[config.mk]
export PLATFORM = asap7
export DESIGN_NAME = heartbeat_detector
export DESIGN_NICKNAME = d
export VERILOG_FILES = /design/src/rtl/heartbeat_detector.sv
export SDC_FILE = /design/constraint.sdc
export NUM_CORES = 1
export LEC_CHECK = 0
export BUFFER_PORTS_ARGS = -buffer_cell BUFx4_ASAP7_75t_R
export CORE_MARGIN = 0.75
export CORE_UTILIZATION = 50
export CORNER = TC
export CTS_CLUSTER_SIZE = 20
export DETAILED_ROUTE_END_ITERATION = 6
export PLACE_DENSITY = 0.68
export SLEW_MARGIN = 15
export SYNTH_ARGS = -nofsm -noshare
export SYNTH_HDL_FRONTEND = slang
export SYNTH_SLANG_ARGS = --single-unit
[constraint.sdc]
# times in ps, capacitances in fF
create_clock -name clk -period 750 [get_ports clk]
set_input_delay 225 -clock clk [delete_from_list [all_inputs] [get_ports clk]]
set_output_delay 225 -clock clk [all_outputs]
set_load 10 [all_outputs]
[src/rtl/heartbeat_detector.sv]
// Heart-rate front end: synchronise and debounce the pulse comparator, detect beats, measure the
// beat-to-beat interval in ms and turn it into an 8-bit BPM value with a sequential divider.
// Latency: bpm updates 18 clk after an accepted beat; batimento rises 1 clk after the filtered edge.
// No backpressure: sensor_in is sampled every clk and the outputs are plain levels.
// Optional build macro HB_AVERAGE_EN: the divisor becomes a running average of up to 4 intervals.

module heartbeat_detector #(
  parameter int TICK_DIV      = 50000,  // clk cycles per 1 ms tick
  parameter int DEBOUNCE_MS   = 20,     // stable time before the filtered level follows
  parameter int REFRACTORY_MS = 250,    // shortest accepted beat interval
  parameter int TIMEOUT_MS    = 3000,   // interval at which the pulse is declared lost
  parameter int BEAT_HOLD_MS  = 50      // batimento high time per accepted beat
) (
  input  logic       clk,
  input  logic       rst,
  input  logic       sensor_in,
  output logic       batimento,
  output logic [7:0] bpm,
  output logic       bpm_valid,
  output logic       no_pulse
);

  localparam int PW = (TICK_DIV > 1) ? $clog2(TICK_DIV) : 1;
  localparam int DW = $clog2(DEBOUNCE_MS + 1);
  localparam int HW = $clog2(BEAT_HOLD_MS + 1);

  localparam logic [PW-1:0] C_TICK_LAST = PW'(TICK_DIV - 1);
  localparam logic [DW-1:0] C_DB_LAST   = DW'(DEBOUNCE_MS - 1);
  localparam logic [HW-1:0] C_HOLD      = HW'(BEAT_HOLD_MS);
  localparam logic [15:0]   C_REFR      = 16'(REFRACTORY_MS);
  localparam logic [15:0]   C_TIMEOUT   = 16'(TIMEOUT_MS);
  localparam logic [16:0]   C_DIVIDEND  = 17'd60000;  // ms per minute
  localparam logic [4:0]    C_STEPS_BPM = 5'd17;      // one quotient bit per clk over 17 bits

  typedef enum logic [1:0] {
    S_WAIT_FIRST = 2'd0,
    S_TRACK      = 2'd1,
    S_DIVIDE     = 2'd2
  } state_t;

  // ---------------------------------------------------------------------------------------------
  // Declarations
  // ---------------------------------------------------------------------------------------------
  logic          r_sync1, r_sync2;
  logic [PW-1:0] r_presc;
  logic          w_tick;
  logic [DW-1:0] r_db_cnt;
  logic          r_filt, r_filt_d;
  logic          w_beat;
  logic [15:0]   r_interval;
  logic [HW-1:0] r_hold;

  state_t        r_state, w_state_nxt;
  logic          w_refr_ok, w_at_timeout, w_div_last;
  logic          w_first, w_accept, w_timeout, w_div_done;

  logic [15:0]   r_rem;       // partial remainder, always below the divisor
  logic [17:0]   r_quo;       // dividend bits shift out of the top, quotient bits in at the bottom
  logic [15:0]   r_dvs;
  logic [4:0]    r_steps;     // quotient bits still to produce
  logic [16:0]   w_rem_sh;
  logic [15:0]   w_rem_sub;
  logic          w_ge;
  logic [16:0]   w_quo_res;

  logic [17:0]   w_ld_quo;
  logic [15:0]   w_ld_dvs;
  logic [4:0]    w_ld_steps;

  logic [7:0]    r_bpm;
  logic          r_bpm_valid;
  logic          r_no_pulse;

  // ---------------------------------------------------------------------------------------------
  // Input conditioning
  // ---------------------------------------------------------------------------------------------

  // two-flop synchroniser for the comparator output, which is asynchronous to clk
  always_ff @(posedge clk or posedge rst) begin
    if (rst) begin
      r_sync1 <= 1'b0;
      r_sync2 <= 1'b0;
    end else begin
      r_sync1 <= sensor_in;
      r_sync2 <= r_sync1;
    end
  end

  // 1 ms prescaler: counts 0..TICK_DIV-1 and the wrap cycle is the tick
  assign w_tick = (r_presc == C_TICK_LAST);

  always_ff @(posedge clk or posedge rst) begin
    if (rst) begin
      r_presc <= '0;
    end else if (w_tick) begin
      r_presc <= '0;
    end else begin
      r_presc <= r_presc + 1'b1;
    end
  end

  // debounce: the filtered level flips only after DEBOUNCE_MS ticks of a differing level;
  // any return to the filtered level restarts the count
  always_ff @(posedge clk or posedge rst) begin
    if (rst) begin
      r_db_cnt <= '0;
      r_filt   <= 1'b0;
      r_filt_d <= 1'b0;
    end else begin
      r_filt_d <= r_filt;
      if (r_sync2 == r_filt) begin
        r_db_cnt <= '0;
      end else if (w_tick) begin
        if (r_db_cnt == C_DB_LAST) begin
          r_filt   <= r_sync2;
          r_db_cnt <= '0;
        end else begin
          r_db_cnt <= r_db_cnt + 1'b1;
        end
      end
    end
  end

  // a beat is the one-clk rising edge of the filtered level
  assign w_beat = r_filt & ~r_filt_d;

  // ---------------------------------------------------------------------------------------------
  // Interval measurement and beat strobe
  // ---------------------------------------------------------------------------------------------

  // interval in ms since the last accepted beat, saturating at the timeout value
  always_ff @(posedge clk or posedge rst) begin
    if (rst) begin
      r_interval <= '0;
    end else if (w_first || w_accept) begin
      r_interval <= '0;
    end else if (w_tick && (r_interval < C_TIMEOUT)) begin
      r_interval <= r_interval + 1'b1;
    end
  end

  // batimento hold counter: reloads on every accepted beat, a timeout does not cut it short
  always_ff @(posedge clk or posedge rst) begin
    if (rst) begin
      r_hold <= '0;
    end else if (w_first || w_accept) begin
      r_hold <= C_HOLD;
    end else if (w_tick && (r_hold != '0)) begin
      r_hold <= r_hold - 1'b1;
    end
  end

  assign w_refr_ok    = (r_interval >= C_REFR);
  assign w_at_timeout = (r_interval >= C_TIMEOUT);

  // ---------------------------------------------------------------------------------------------
  // Beat tracking FSM
  // ---------------------------------------------------------------------------------------------

  // state register
  always_ff @(posedge clk or posedge rst) begin
    if (rst) begin
      r_state <= S_WAIT_FIRST;
    end else begin
      r_state <= w_state_nxt;
    end
  end

  // next-state logic; an accepted beat takes priority over a timeout in the same cycle
  always_comb begin
    w_state_nxt = r_state;
    case (r_state)
      S_WAIT_FIRST: begin
        if (w_beat) w_state_nxt = S_TRACK;
      end
      S_TRACK: begin
        if (w_beat && w_refr_ok) begin
          w_state_nxt = S_DIVIDE;
        end else if (w_at_timeout) begin
          w_state_nxt = S_WAIT_FIRST;
        end
      end
      S_DIVIDE: begin
        if (w_div_last) w_state_nxt = S_TRACK;
      end
      default: w_state_nxt = S_WAIT_FIRST;
    endcase
  end

  // FSM strobes driving the datapath; beats seen during DIVIDE are dropped
  always_comb begin
    w_first    = 1'b0;
    w_accept   = 1'b0;
    w_timeout  = 1'b0;
    w_div_done = 1'b0;
    case (r_state)
      S_WAIT_FIRST: begin
        w_first = w_beat;
      end
      S_TRACK: begin
        w_accept  = w_beat && w_refr_ok;
        w_timeout = !(w_beat && w_refr_ok) && w_at_timeout;
      end
      S_DIVIDE: begin
        w_div_done = w_div_last;
      end
      default: ;
    endcase
  end

  // ---------------------------------------------------------------------------------------------
  // Divisor selection
  // ---------------------------------------------------------------------------------------------
`ifdef HB_AVERAGE_EN
  // The three previous accepted intervals; together with the interval being latched they form
  // the 4-entry average window.
  logic [15:0] r_hist [0:2];
  logic [1:0]  r_hcnt;        // valid entries in r_hist
  logic [17:0] w_sum;
  logic        r_phase;       // 1 while the divider is producing sum / 3
  logic        w_ld_phase;

  // sum of the new interval and the history entries filled so far
  always_comb begin
    w_sum = {2'b00, r_interval};
    if (r_hcnt >= 2'd1) w_sum = w_sum + {2'b00, r_hist[0]};
    if (r_hcnt >= 2'd2) w_sum = w_sum + {2'b00, r_hist[1]};
    if (r_hcnt == 2'd3) w_sum = w_sum + {2'b00, r_hist[2]};
  end

  // interval history, cleared whenever the pulse train is lost
  always_ff @(posedge clk or posedge rst) begin
    if (rst) begin
      r_hist[0] <= '0;
      r_hist[1] <= '0;
      r_hist[2] <= '0;
      r_hcnt    <= '0;
    end else if (w_timeout) begin
      r_hist[0] <= '0;
      r_hist[1] <= '0;
      r_hist[2] <= '0;
      r_hcnt    <= '0;
    end else if (w_accept) begin
      r_hist[0] <= r_interval;
      r_hist[1] <= r_hist[0];
      r_hist[2] <= r_hist[1];
      if (r_hcnt != 2'd3) r_hcnt <= r_hcnt + 1'b1;
    end
  end

  // divider load values: powers of two are shifts, three entries need a pre-division by 3
  always_comb begin
    w_ld_quo   = {C_DIVIDEND, 1'b0};
    w_ld_dvs   = r_interval;
    w_ld_steps = C_STEPS_BPM;
    w_ld_phase = 1'b0;
    case (r_hcnt)
      2'd1: w_ld_dvs = w_sum[16:1];
      2'd2: begin
        w_ld_quo   = w_sum;
        w_ld_dvs   = 16'd3;
        w_ld_steps = 5'd18;
        w_ld_phase = 1'b1;
      end
      2'd3: w_ld_dvs = w_sum[17:2];
      default: ;
    endcase
  end

  assign w_div_last = (r_steps == 5'd0) && !r_phase;
`else
  // divisor is the latest interval; the 17-bit dividend sits left-aligned in the 18-bit register
  always_comb begin
    w_ld_quo   = {C_DIVIDEND, 1'b0};
    w_ld_dvs   = r_interval;
    w_ld_steps = C_STEPS_BPM;
  end

  assign w_div_last = (r_steps == 5'd0);
`endif

  // ---------------------------------------------------------------------------------------------
  // Restoring divider: one quotient bit per clk, plus a final write-back cycle
  // ---------------------------------------------------------------------------------------------
  assign w_rem_sh  = {r_rem, r_quo[17]};
  assign w_ge      = (w_rem_sh >= {1'b0, r_dvs});
  assign w_rem_sub = w_rem_sh[15:0] - r_dvs;   // exact whenever w_ge, result is below r_dvs
  assign w_quo_res = r_quo[16:0];

  // divider datapath; a reset mid-division simply drops the partial result
  always_ff @(posedge clk or posedge rst) begin
    if (rst) begin
      r_rem   <= '0;
      r_quo   <= '0;
      r_dvs   <= '0;
      r_steps <= '0;
`ifdef HB_AVERAGE_EN
      r_phase <= 1'b0;
`endif
    end else if (w_accept) begin
      r_rem   <= '0;
      r_quo   <= w_ld_quo;
      r_dvs   <= w_ld_dvs;
      r_steps <= w_ld_steps;
`ifdef HB_AVERAGE_EN
      r_phase <= w_ld_phase;
`endif
    end else if (r_state == S_DIVIDE) begin
      if (r_steps != 5'd0) begin
        r_rem   <= w_ge ? w_rem_sub : w_rem_sh[15:0];
        r_quo   <= {r_quo[16:0], w_ge};
        r_steps <= r_steps - 1'b1;
      end
`ifdef HB_AVERAGE_EN
      else if (r_phase) begin
        // sum / 3 becomes the divisor of the BPM division
        r_rem   <= '0;
        r_dvs   <= r_quo[15:0];
        r_quo   <= {C_DIVIDEND, 1'b0};
        r_steps <= C_STEPS_BPM;
        r_phase <= 1'b0;
      end
`endif
    end
  end

  // ---------------------------------------------------------------------------------------------
  // Output registers
  // ---------------------------------------------------------------------------------------------

  // bpm / status: cleared on timeout, saturating update when the division completes
  always_ff @(posedge clk or posedge rst) begin
    if (rst) begin
      r_bpm       <= '0;
      r_bpm_valid <= 1'b0;
      r_no_pulse  <= 1'b1;
    end else begin
      if (w_timeout) begin
        r_bpm       <= '0;
        r_bpm_valid <= 1'b0;
        r_no_pulse  <= 1'b1;
      end else if (w_first) begin
        r_no_pulse  <= 1'b0;
      end else if (w_div_done) begin
        r_bpm       <= (|w_quo_res[16:8]) ? 8'hFF : w_quo_res[7:0];
        r_bpm_valid <= 1'b1;
      end
    end
  end

  assign batimento = (r_hold != '0);
  assign bpm       = r_bpm;
  assign bpm_valid = r_bpm_valid;
  assign no_pulse  = r_no_pulse;

endmodule
==> metrics.txt, run 1 <==
Crit. End Element=output pin; Slew HR=38.8%; GR Layer Usage M2=20.5%; die area=between 200 and 250 sq um; starting DRC count in detailed routing=133; cell with the most instances after synthesis=DFFASRHQNx1; cell count after synthesis=607; worst setup margin=~250 ps; diode count=0; worst-case clock buffer depth=2; Clock Skew=around 6.7 ps; Initial Util=about half; height of the die=15.2 um; Reg2Reg Depth=7; First-pass DRT Iterations=4; Worst-path clk slew=about 14 ps; Syn. warnings=1; flop-to-flop setup slack=273 ps; flops & latches, synth=114; GRT M4 Usage=2.70%; post-CTS setup buffers=0; critical path required time=525 ps; Slew Limit Fails=0; number of fill cells=a little over 900; worst setup path category=register to output pin; number of global-route vias before repair=5,639; synthesis-to-layout area growth=14.1%; Seq/Total Area, Yosys=46.4%; Post-synth top cells=DFFASRHQNx1 (114), INVx1 (59), AND2x2 (53), XNOR2x2 (39), AO21x1 (35); Worst EP arrival=about 280 ps; synth top area cells=DFFASRHQNx1 (46%), XNOR2x2 (6.7%), AND2x2 (5.0%); RSZ-0062 raised after global routing=false; top_reg_cell synth=DFFASRHQNx1; syn_area_per_cell=0.154 sq um; most used routing layer=M2; post-synth top area share=46.4%; clock root buffer=BUFx4; GR Overflow Total=0; global-route wire length before repair=2660 um; Worst Setup EP=batimento; period utilisation layout=between 60% and 70%; pre-CTS setup slack=277 ps; Maximum Capacitance Violations=0; Post-DP HPWL=1120 um; vias=5,949; number of buffers inserted by port buffering=13; Worst Setup SP=r_hold[0]; worst hold path class=register to register; cts repair resizes=0; worst reg2reg path endpoint=r_rem[15]; Least-Margin Pin Slew=196 ps; cts bufs inserted=17; # nets final=739; worst reg2reg path startpoint=r_dvs[3]; Post-synth ARST share=100%; fmax=1990 MHz; Cell variety after synth=38; cell row count=50; status=finished clean; Worst-Skew Late Latency=85 ps; WL final=approximately 1600 um; hold buffers post-CTS=0; PD cells=a little under 3000 nW/um^2; register area=43.2 sq um; WL per Instance=1.87 um; Max VDD drop=1470 uV; final setup violation count=0; worst-path maximum fanout=5; M3 usage=18.8%; minimum clock period=503 ps; H-tree Lvls=4; Final Hold Viols=0; I/O pin count=14; Die W=15.2 um; pin count of the biggest net entering global routing=62; share of cells above drive strength 1=29.7%; CTS tree=built; CTS Sinks=roughly 110; Total GRT Usage=around 9.0%; footprint of the multi-input gates=45.7 sq um; DRC Markers=0; CP startpoint kind=register; Pleak=91.7 nW; gpl congestion=0.564; Cell Area, Synth=between 90 and 100 sq um; vias per cell=7.02; ANT nets after route=0; core box area=between 150 and 200 sq um; setup TNS=0 ps; cell taking the most area after synthesis=DFFASRHQNx1
cell families (layout without fill, tap and decap cells):
| family | Yosys count | after routing | share of synthesized area (%) |
|---|---|---|---|
| other cells | 1 | 114 | 0.0469 |
| buf+inv | 81 | 109 | 4.58 |
| fa+ha+maj | 9 | 9 | 1.35 |
| simple gates | 193 | 193 | 18.8 |
| compound gates | 156 | 156 | 19.8 |
| xor+xnor | 53 | 53 | 9.12 |
| flops | 114 | 114 | 46.4 |
state kept, by name (all words and copies together), names as in the netlist, 6 cells and up:
| signal | cells |
|---|---|
| bpm | 8 |
| r_rem | 16 |
| r_dvs | 16 |
| r_interval | 16 |
| r_presc | 16 |
| r_quo | 18 |
| r_hold | 6 |
per-stage QoR:
step                      utilization [%]  std cells  cell area (sq um)  hold WS [ps]  total power [W]
after global placement               55.1        816                101          47.6         0.000110
after global routing                 57.9        848                106          50.5         0.000322
after CTS                            57.9        848                106          48.2         0.000316
after detailed placement             55.1        816                101          48.5         0.000110
final                                57.9        848                106          48.0         0.000313
after floorplan                         -        720               98.1          46.6         0.000109
worst max-delay path, cell delays in order (launching register included):
cell and delay [ps]:
DFFASRHQNx1 73, AND4x1 41, AND2x2 26, NAND2x1 14, BUFx4 39
cells in the final DEF, fill, tap and decap left out, types with 2 or more instances in the layout:
master / count
AND2x2: 53
AND3x1: 25
AND4x1: 13
AO211x2: 4
AO21x1: 35
AO221x1: 4
AO22x1: 8
AO31x2: 3
AO32x1: 10
AOI211x1: 2
AOI21x1: 22
AOI221x1: 2
BUFx10: 19
BUFx2: 2
BUFx3: 5
BUFx4: 14
DFFASRHQNx1: 114
INVx1: 58
INVx3: 3
INVx4: 3
INVx5: 2
INVx6: 2
MAJx2: 8
NAND2x1: 22
NOR2x1: 21
NOR3x1: 2
OA211x2: 16
OA21x2: 17
OAI21x1: 29
OAI22x1: 2
OR2x2: 13
OR3x1: 32
OR4x1: 7
TIEHIx1: 114
XNOR2x2: 39
XOR2x2: 14
worst min path at each step:
stage / start / to / cells after the start
3_5_place_dp: r_sync1 / r_sync2 / 1
6_report: r_sync1 / r_sync2 / 1
3_3_place_gp: r_sync1 / r_sync2 / 1
2_1_floorplan: r_sync1 / r_sync2 / 1
5_1_grt: r_sync1 / r_sync2 / 1
4_1_cts: r_sync1 / r_sync2 / 1
report_power, final:
group | switching [W] | leakage, nW | total, W | internal, W
registers | 0.0000000837 | 16.2 | 0.0000993 | 0.0000992
clock network | 0.0000824 | 7.35 | 0.000205 | 0.000123
logic | 0.00000783 | 68.1 | 0.00000840 | 0.000000501
total | 0.0000903 | 91.7 | 0.000313 | 0.000223
final cells by class:
| cell class | count | share of cell area, % |
|---|---|---|
| well taps | 100 | 2.74 |
| multi-input cells | 411 | 43.0 |
| repair buffers | 18 | 1.66 |
| flip-flops and latches | 114 | 40.7 |
| inverters | 59 | 2.46 |
| clock buffers | 23 | 4.05 |
| clock inverters | 9 | 0.795 |
| tie cells | 114 | 4.69 |
metal layers:
layer / wire length [um] / up-vias / share of wire (%)
M7: 0 / - / 0
M6: 0 / 0 / 0
M5: 23 / 0 / 1.4
M4: 106 / 30 / 6.7
M3: 843 / 241 / 53
M2: 613 / 3447 / 39
M1: - / 2231 / -
Power figures use the tool's default switching activity.
==> run 2, diff against run 1 <==
==> constraint.sdc (replaced) <==
# times in ps, capacitances in fF
create_clock -name clk -period 510 [get_ports clk]
set_input_delay 153 -clock clk [delete_from_list [all_inputs] [get_ports clk]]
set_output_delay 153 -clock clk [all_outputs]
set_load 10 [all_outputs]
==> metrics.txt, run 2 (synthesis gave the netlist of run 1 again) <==
Pint=0.000315 W (+42%); Final Hold Viols=0 (unchanged); Total GRT Usage=8.92% (-0.070 points); Worst EP arrival=521 ps (+243 ps); PD cells=4260 nW/um^2 (+44%); flip-flop count of the largest register after layout=18 (unchanged); cell row count=50 (unchanged); Logic pwr share=2.8% (about the same); clock root buffer=BUFx4; Post-DP HPWL=1110 um (-0.44%); cts bufs inserted=17 (unchanged); number of global-route vias before repair=5,594 (-0.80%); # nets final=742 (+0.41%); global-route wire length before repair=2660 um (about the same); worst hold path class=register to register; number of buffers inserted by port buffering=13 (unchanged); Initial Util=50.7% (unchanged); Slew HR=33.1% (-5.7 points); period utilisation layout=87.5%; hold buffers post-CTS=0 (unchanged); post-CTS setup buffers=0 (unchanged); Crit. End Element=register; clock share of power=65.1% (-0.5 points); Switch Pwr=0.000140 W (+55%); pin count of the biggest net entering global routing=62 (unchanged); GR Overflow Total=0 (unchanged); Die W=15.2 um (unchanged); cts repair resizes=0 (unchanged); Top delay family on crit path=simple AND/OR/NAND/NOR gates; gpl congestion=0.548 (-2.9%); minimum clock period=roughly 450 ps; worst-path maximum fanout=15 (+10); First-pass DRT Iterations=4 (unchanged); diode count=0 (unchanged); share of cells above drive strength 1=30.0% (+0.28 points); cell mode on critical path=OR3x1; ANT nets after route=0 (unchanged); Slowest Stage Delay on Critical Path=88 ps (+16 ps); Worst-path clk slew=15 ps (about the same); RSZ-0062 raised after global routing=false; worst path buffer plus inverter count=0 (-1); vias=5,993 (+0.74%); Maximum Capacitance Violations=0 (unchanged); final setup violation count=0 (unchanged); fmax=2240 MHz; critical path required time=585 ps (+60 ps); WL per Instance=1.87 um (-0.16%); WHS=46.9 ps (-1.14 ps); DRC Markers=0 (unchanged); synthesis-to-layout area growth=14.7%; status=finished clean; critical path, cell by cell=XNOR2x2 -> AND2x2 -> AND3x1 -> OA21x2 -> OR3x1 -> NOR2x1 -> AO32x1 -> OR3x1; Worst path slowest cell=NOR2x1; I/O pin count=14 (unchanged); number of fill cells=919 (+1.2%); Flop pwr share=32.1% (+0.4 points); WL final=1590 um (+0.19%); Top reg by flops=r_quo; height of the die=15.2 um (unchanged); CP startpoint kind=register; H-tree Lvls=4 (unchanged); vias per cell=7.04 (+0.38%); switch share=30.7% (+1.9 points); Max VDD drop=1850 uV (+25%); Least-Margin Pin Slew=214 ps (+18.3 ps); starting DRC count in detailed routing=123 (-7.5%); worst-case clock buffer depth=2 (unchanged); core box area=184 sq um (unchanged); CTS Sinks=114 (unchanged); setup TNS=0 ps (unchanged); Clock Skew=6.05 ps (-0.613 ps); total power draw=0.000455 W (+45%); Pleak=92.1 nW (+0.46%); CTS tree=built; commonest non-fill, non-tap cells in the layout=DFFASRHQNx1 (114), TIEHIx1 (114), INVx1 (58); die area=230 sq um (unchanged); Slew Limit Fails=0 (unchanged); Worst-Skew Late Latency=84 ps (about the same); worst setup path category=register to register
run 2: path summary, 6_finish.rpt:
kind | start | endpoint | slack [ps] | cells past startpoint
worst max-delay path | r_dvs[13] | r_rem[14] | 64 | 8
max in group asynchronous | rst | r_interval[10] | 276 | 3
min in group asynchronous | rst | r_db_cnt[4] | 115 | 2
worst min-delay path | r_sync1 | r_sync2 | 47 | 1
worst max register to register | r_dvs[13] | r_rem[14] | 64 | 8
worst min register to register | r_sync1 | r_sync2 | 47 | 1
run 2: layout make-up:
| cell class | count | area [sq um] | area share (%) |
|---|---|---|---|
| clock buffer | 20 | 3.85 | 3.60 |
| clock inverter | 12 | 1.60 | 1.50 |
| inverter | 59 | 2.61 | 2.44 |
| multi-input combinational | 411 | 45.7 | 42.7 |
| sequential | 114 | 43.2 | 40.4 |
| tap | 100 | 2.92 | 2.73 |
| tie | 114 | 4.99 | 4.66 |
| timing repair buffer | 21 | 2.08 | 1.95 |
run 2: power groups by stage:
stage                     registers [W]   logic, W  clock network [W]
after floorplan                0.000150  0.0000104                  0
after global routing           0.000146  0.0000141           0.000308
after detailed placement       0.000150  0.0000126                  0
after global placement         0.000150  0.0000125                  0
after CTS                      0.000146  0.0000126           0.000299
final                          0.000146  0.0000127           0.000296
run 2: routing by layer:
metal  GRT usage, %  routed length, um
M5             2.08                 28
M6                0                  0
M4             2.68                108
M7                0                  0
M3             18.2                824
M2             20.7                629
run 2: through the flow:
| step | util, % | setup slack [ps] | area (sq um) | cells |
|---|---|---|---|---|
| floorplan | - | 139 | 98.2 | 720 |
| global placement | 55.2 | 78.5 | 101 | 819 |
| detailed placement | 55.2 | 71.4 | 101 | 819 |
| CTS | 58.2 | 69.3 | 107 | 851 |
| global route | 58.2 | 47.9 | 107 | 851 |
| finish | 58.2 | 63.5 | 107 | 851 |
==> run 3, diff against run 2 <==
--- a/config.mk
+++ b/config.mk
@@ -11,7 +11,8 @@
 export CORNER = TC
 export CTS_CLUSTER_SIZE = 20
 export DETAILED_ROUTE_END_ITERATION = 6
-export PLACE_DENSITY = 0.68
+export PLACE_DENSITY = 0.77
+export SKIP_LAST_GASP = 1
 export SLEW_MARGIN = 15
 export SYNTH_ARGS = -nofsm -noshare
 export SYNTH_HDL_FRONTEND = slang
==> constraint.sdc (replaced) <==
# times in ps, capacitances in fF
create_clock -name clk -period 510 [get_ports clk]
set_input_delay 51 -clock clk [delete_from_list [all_inputs] [get_ports clk]]
set_output_delay 51 -clock clk [all_outputs]
set_load 10 [all_outputs]
==> metrics.txt, run 3 (synthesis gave the netlist of run 1 again) <==
share of cells above drive strength 1=30.1% (+0.093 points); synthesis-to-layout area growth=15.0%; ANT nets after route=0 (unchanged); number of buffers inserted by port buffering=13 (unchanged); Worst-Skew Late Latency=84 ps (about the same); WL per Instance=1.85 um (-0.81%); WL final=1580 um (-0.69%); clock share of power=65.8% (+0.7 points); diode count=0 (unchanged); CTS Sinks=114 (unchanged); number of global-route vias before repair=5,626 (+0.57%); # nets final=743 (+0.13%); Pint=0.000324 W (+2.9%); Flop pwr share=31.5% (-0.6 points); Worst path slowest cell=NOR2x1; period utilisation layout=85.8% (-1.8 points); worst hold path class=input pin to asynchronous set/reset pin; critical path required time=572 ps (-12 ps); Total GRT Usage=8.92% (about the same); cts bufs inserted=17 (unchanged); Pleak=92.4 nW (+0.37%); Slew Limit Fails=0 (unchanged); critical path, cell by cell=INVx1 -> OA211x2 -> AO21x1 -> OA21x2 -> OR3x1 -> NOR2x1 -> AO211x2 -> AO32x1; commonest non-fill, non-tap cells in the layout=DFFASRHQNx1 (114), TIEHIx1 (114), INVx1 (58); final setup violation count=0 (unchanged); Switch Pwr=0.000139 W (-0.27%); Least-Margin Pin Slew=154 ps (-60.3 ps); I/O pin count=14 (unchanged); vias per cell=7.10 (+0.88%); Final Hold Viols=0 (unchanged); First-pass DRT Iterations=4 (unchanged); setup TNS=0 ps (unchanged); starting DRC count in detailed routing=157 (+28%); height of the die=15.2 um (unchanged); die area=230 sq um (unchanged); Post-DP HPWL=1120 um (+0.86%); GR Overflow Total=0 (unchanged); vias=6,053 (+1.0%); switch share=30.1% (-0.66 points); Crit. End Element=register; status=finished clean; Die W=15.2 um (unchanged); worst path buffer plus inverter count=1 (+1); pin count of the biggest net entering global routing=67 (+8.1%); Initial Util=50.7% (unchanged); fmax=2290 MHz (+2.1%); RSZ-0062 raised after global routing=false; worst setup path category=register to register; Slew HR=51.9% (+19 points); H-tree Lvls=4 (unchanged); Worst-path clk slew=15 ps (about the same); Top delay family on crit path=compound AO/OA/AOI/OAI gates; worst reg2reg path startpoint=r_rem[11]; Slowest Stage Delay on Critical Path=81 ps (-7 ps); gpl congestion=0.580 (+5.7%); global-route wire length before repair=2680 um (+1.0%); Maximum Capacitance Violations=0 (unchanged); Logic pwr share=2.8% (about the same); core box area=184 sq um (unchanged); worst-path maximum fanout=15 (unchanged); Worst EP arrival=500 ps (-21 ps); M2 wire length=603 um (-4.1%); minimum clock period=437 ps (-8.97 ps); total power draw=0.000464 W (+1.9%); flip-flop count of the largest register after layout=18 (unchanged); cts repair resizes=0 (unchanged); Worst Setup SP=r_rem[11]; DRC Markers=0 (unchanged); PD cells=4330 nW/um^2 (+1.7%); Max VDD drop=2240 uV (+21%); Top reg by flops=r_quo; CTS tree=built; clock root buffer=BUFx4; M3 wire length=817 um (-0.85%); worst-case clock buffer depth=2 (unchanged); CP startpoint kind=register; M4 routed WL=131 um (+21%); cell row count=50 (unchanged); Clock Skew=5.62 ps (-0.432 ps)
==> run 3: repair_timing <==
item | 4_1_cts | 5_1_grt
setup buffers | 0 | 0
endpoints found under the hold margin | 1 | 0
hold buffers | 2 | 0
==> run 3: worst paths after layout <==
path	endpoint	slack [ps]	depth (start not counted)
max	r_rem[15]	73	8
min	r_steps[0]	2	2
max reg2reg	r_rem[15]	73	8
min reg2reg	r_sync2	45	1
max in group asynchronous	r_rem[8]	386	3
min in group clk	r_sync1	10	3
==> run 3: layout make-up <==
type	instances	area, sq um
Timing Repair Buffer	22	2.14
Clock inverter	11	1.55
Tap cell	100	2.92
Clock buffer	21	4.10
Multi-Input combinational cell	411	45.7
Sequential cell	114	43.2
Fill cell	825	76.5
Tie cell	114	4.99
Inverter	59	2.61
==> run 3: per-layer routing <==
metal | vias to the layer above | track usage (%) | part of all wire [%]
M7 | - | 0 | 0
M6 | 0 | 0 | 0
M5 | 0 | 2.04 | 1.6
M4 | 30 | 2.84 | 8.3
M3 | 313 | 18.3 | 52
M2 | 3471 | 20.5 | 38
M1 | 2239 | - | -
==> run 3: power groups by stage <==
stage	Sequential, W	Combinational (W)	Clock (W)
CTS	0.000146	0.0000125	0.000307
detailed placement	0.000150	0.0000122	0
global placement	0.000150	0.0000122	0
finish	0.000146	0.0000128	0.000305
global route	0.000146	0.0000141	0.000317
floorplan	0.000150	0.0000104	0
==> run 3: stage by stage <==
stage / std cells / hold slack [ps] / utilization (%) / area [sq um] / setup WS (ps)
after floorplan: 720 / 40.6 / - / 98.1 / 24.7
after global placement: 818 / 49.4 / 55.2 / 101 / 82.7
after detailed placement: 818 / 48.0 / 55.2 / 101 / 75.2
after CTS: 852 / 2.50 / 58.3 / 107 / 74.1
after global routing: 852 / 2.50 / 58.3 / 107 / 59.0
final: 852 / 1.74 / 58.3 / 107 / 72.5
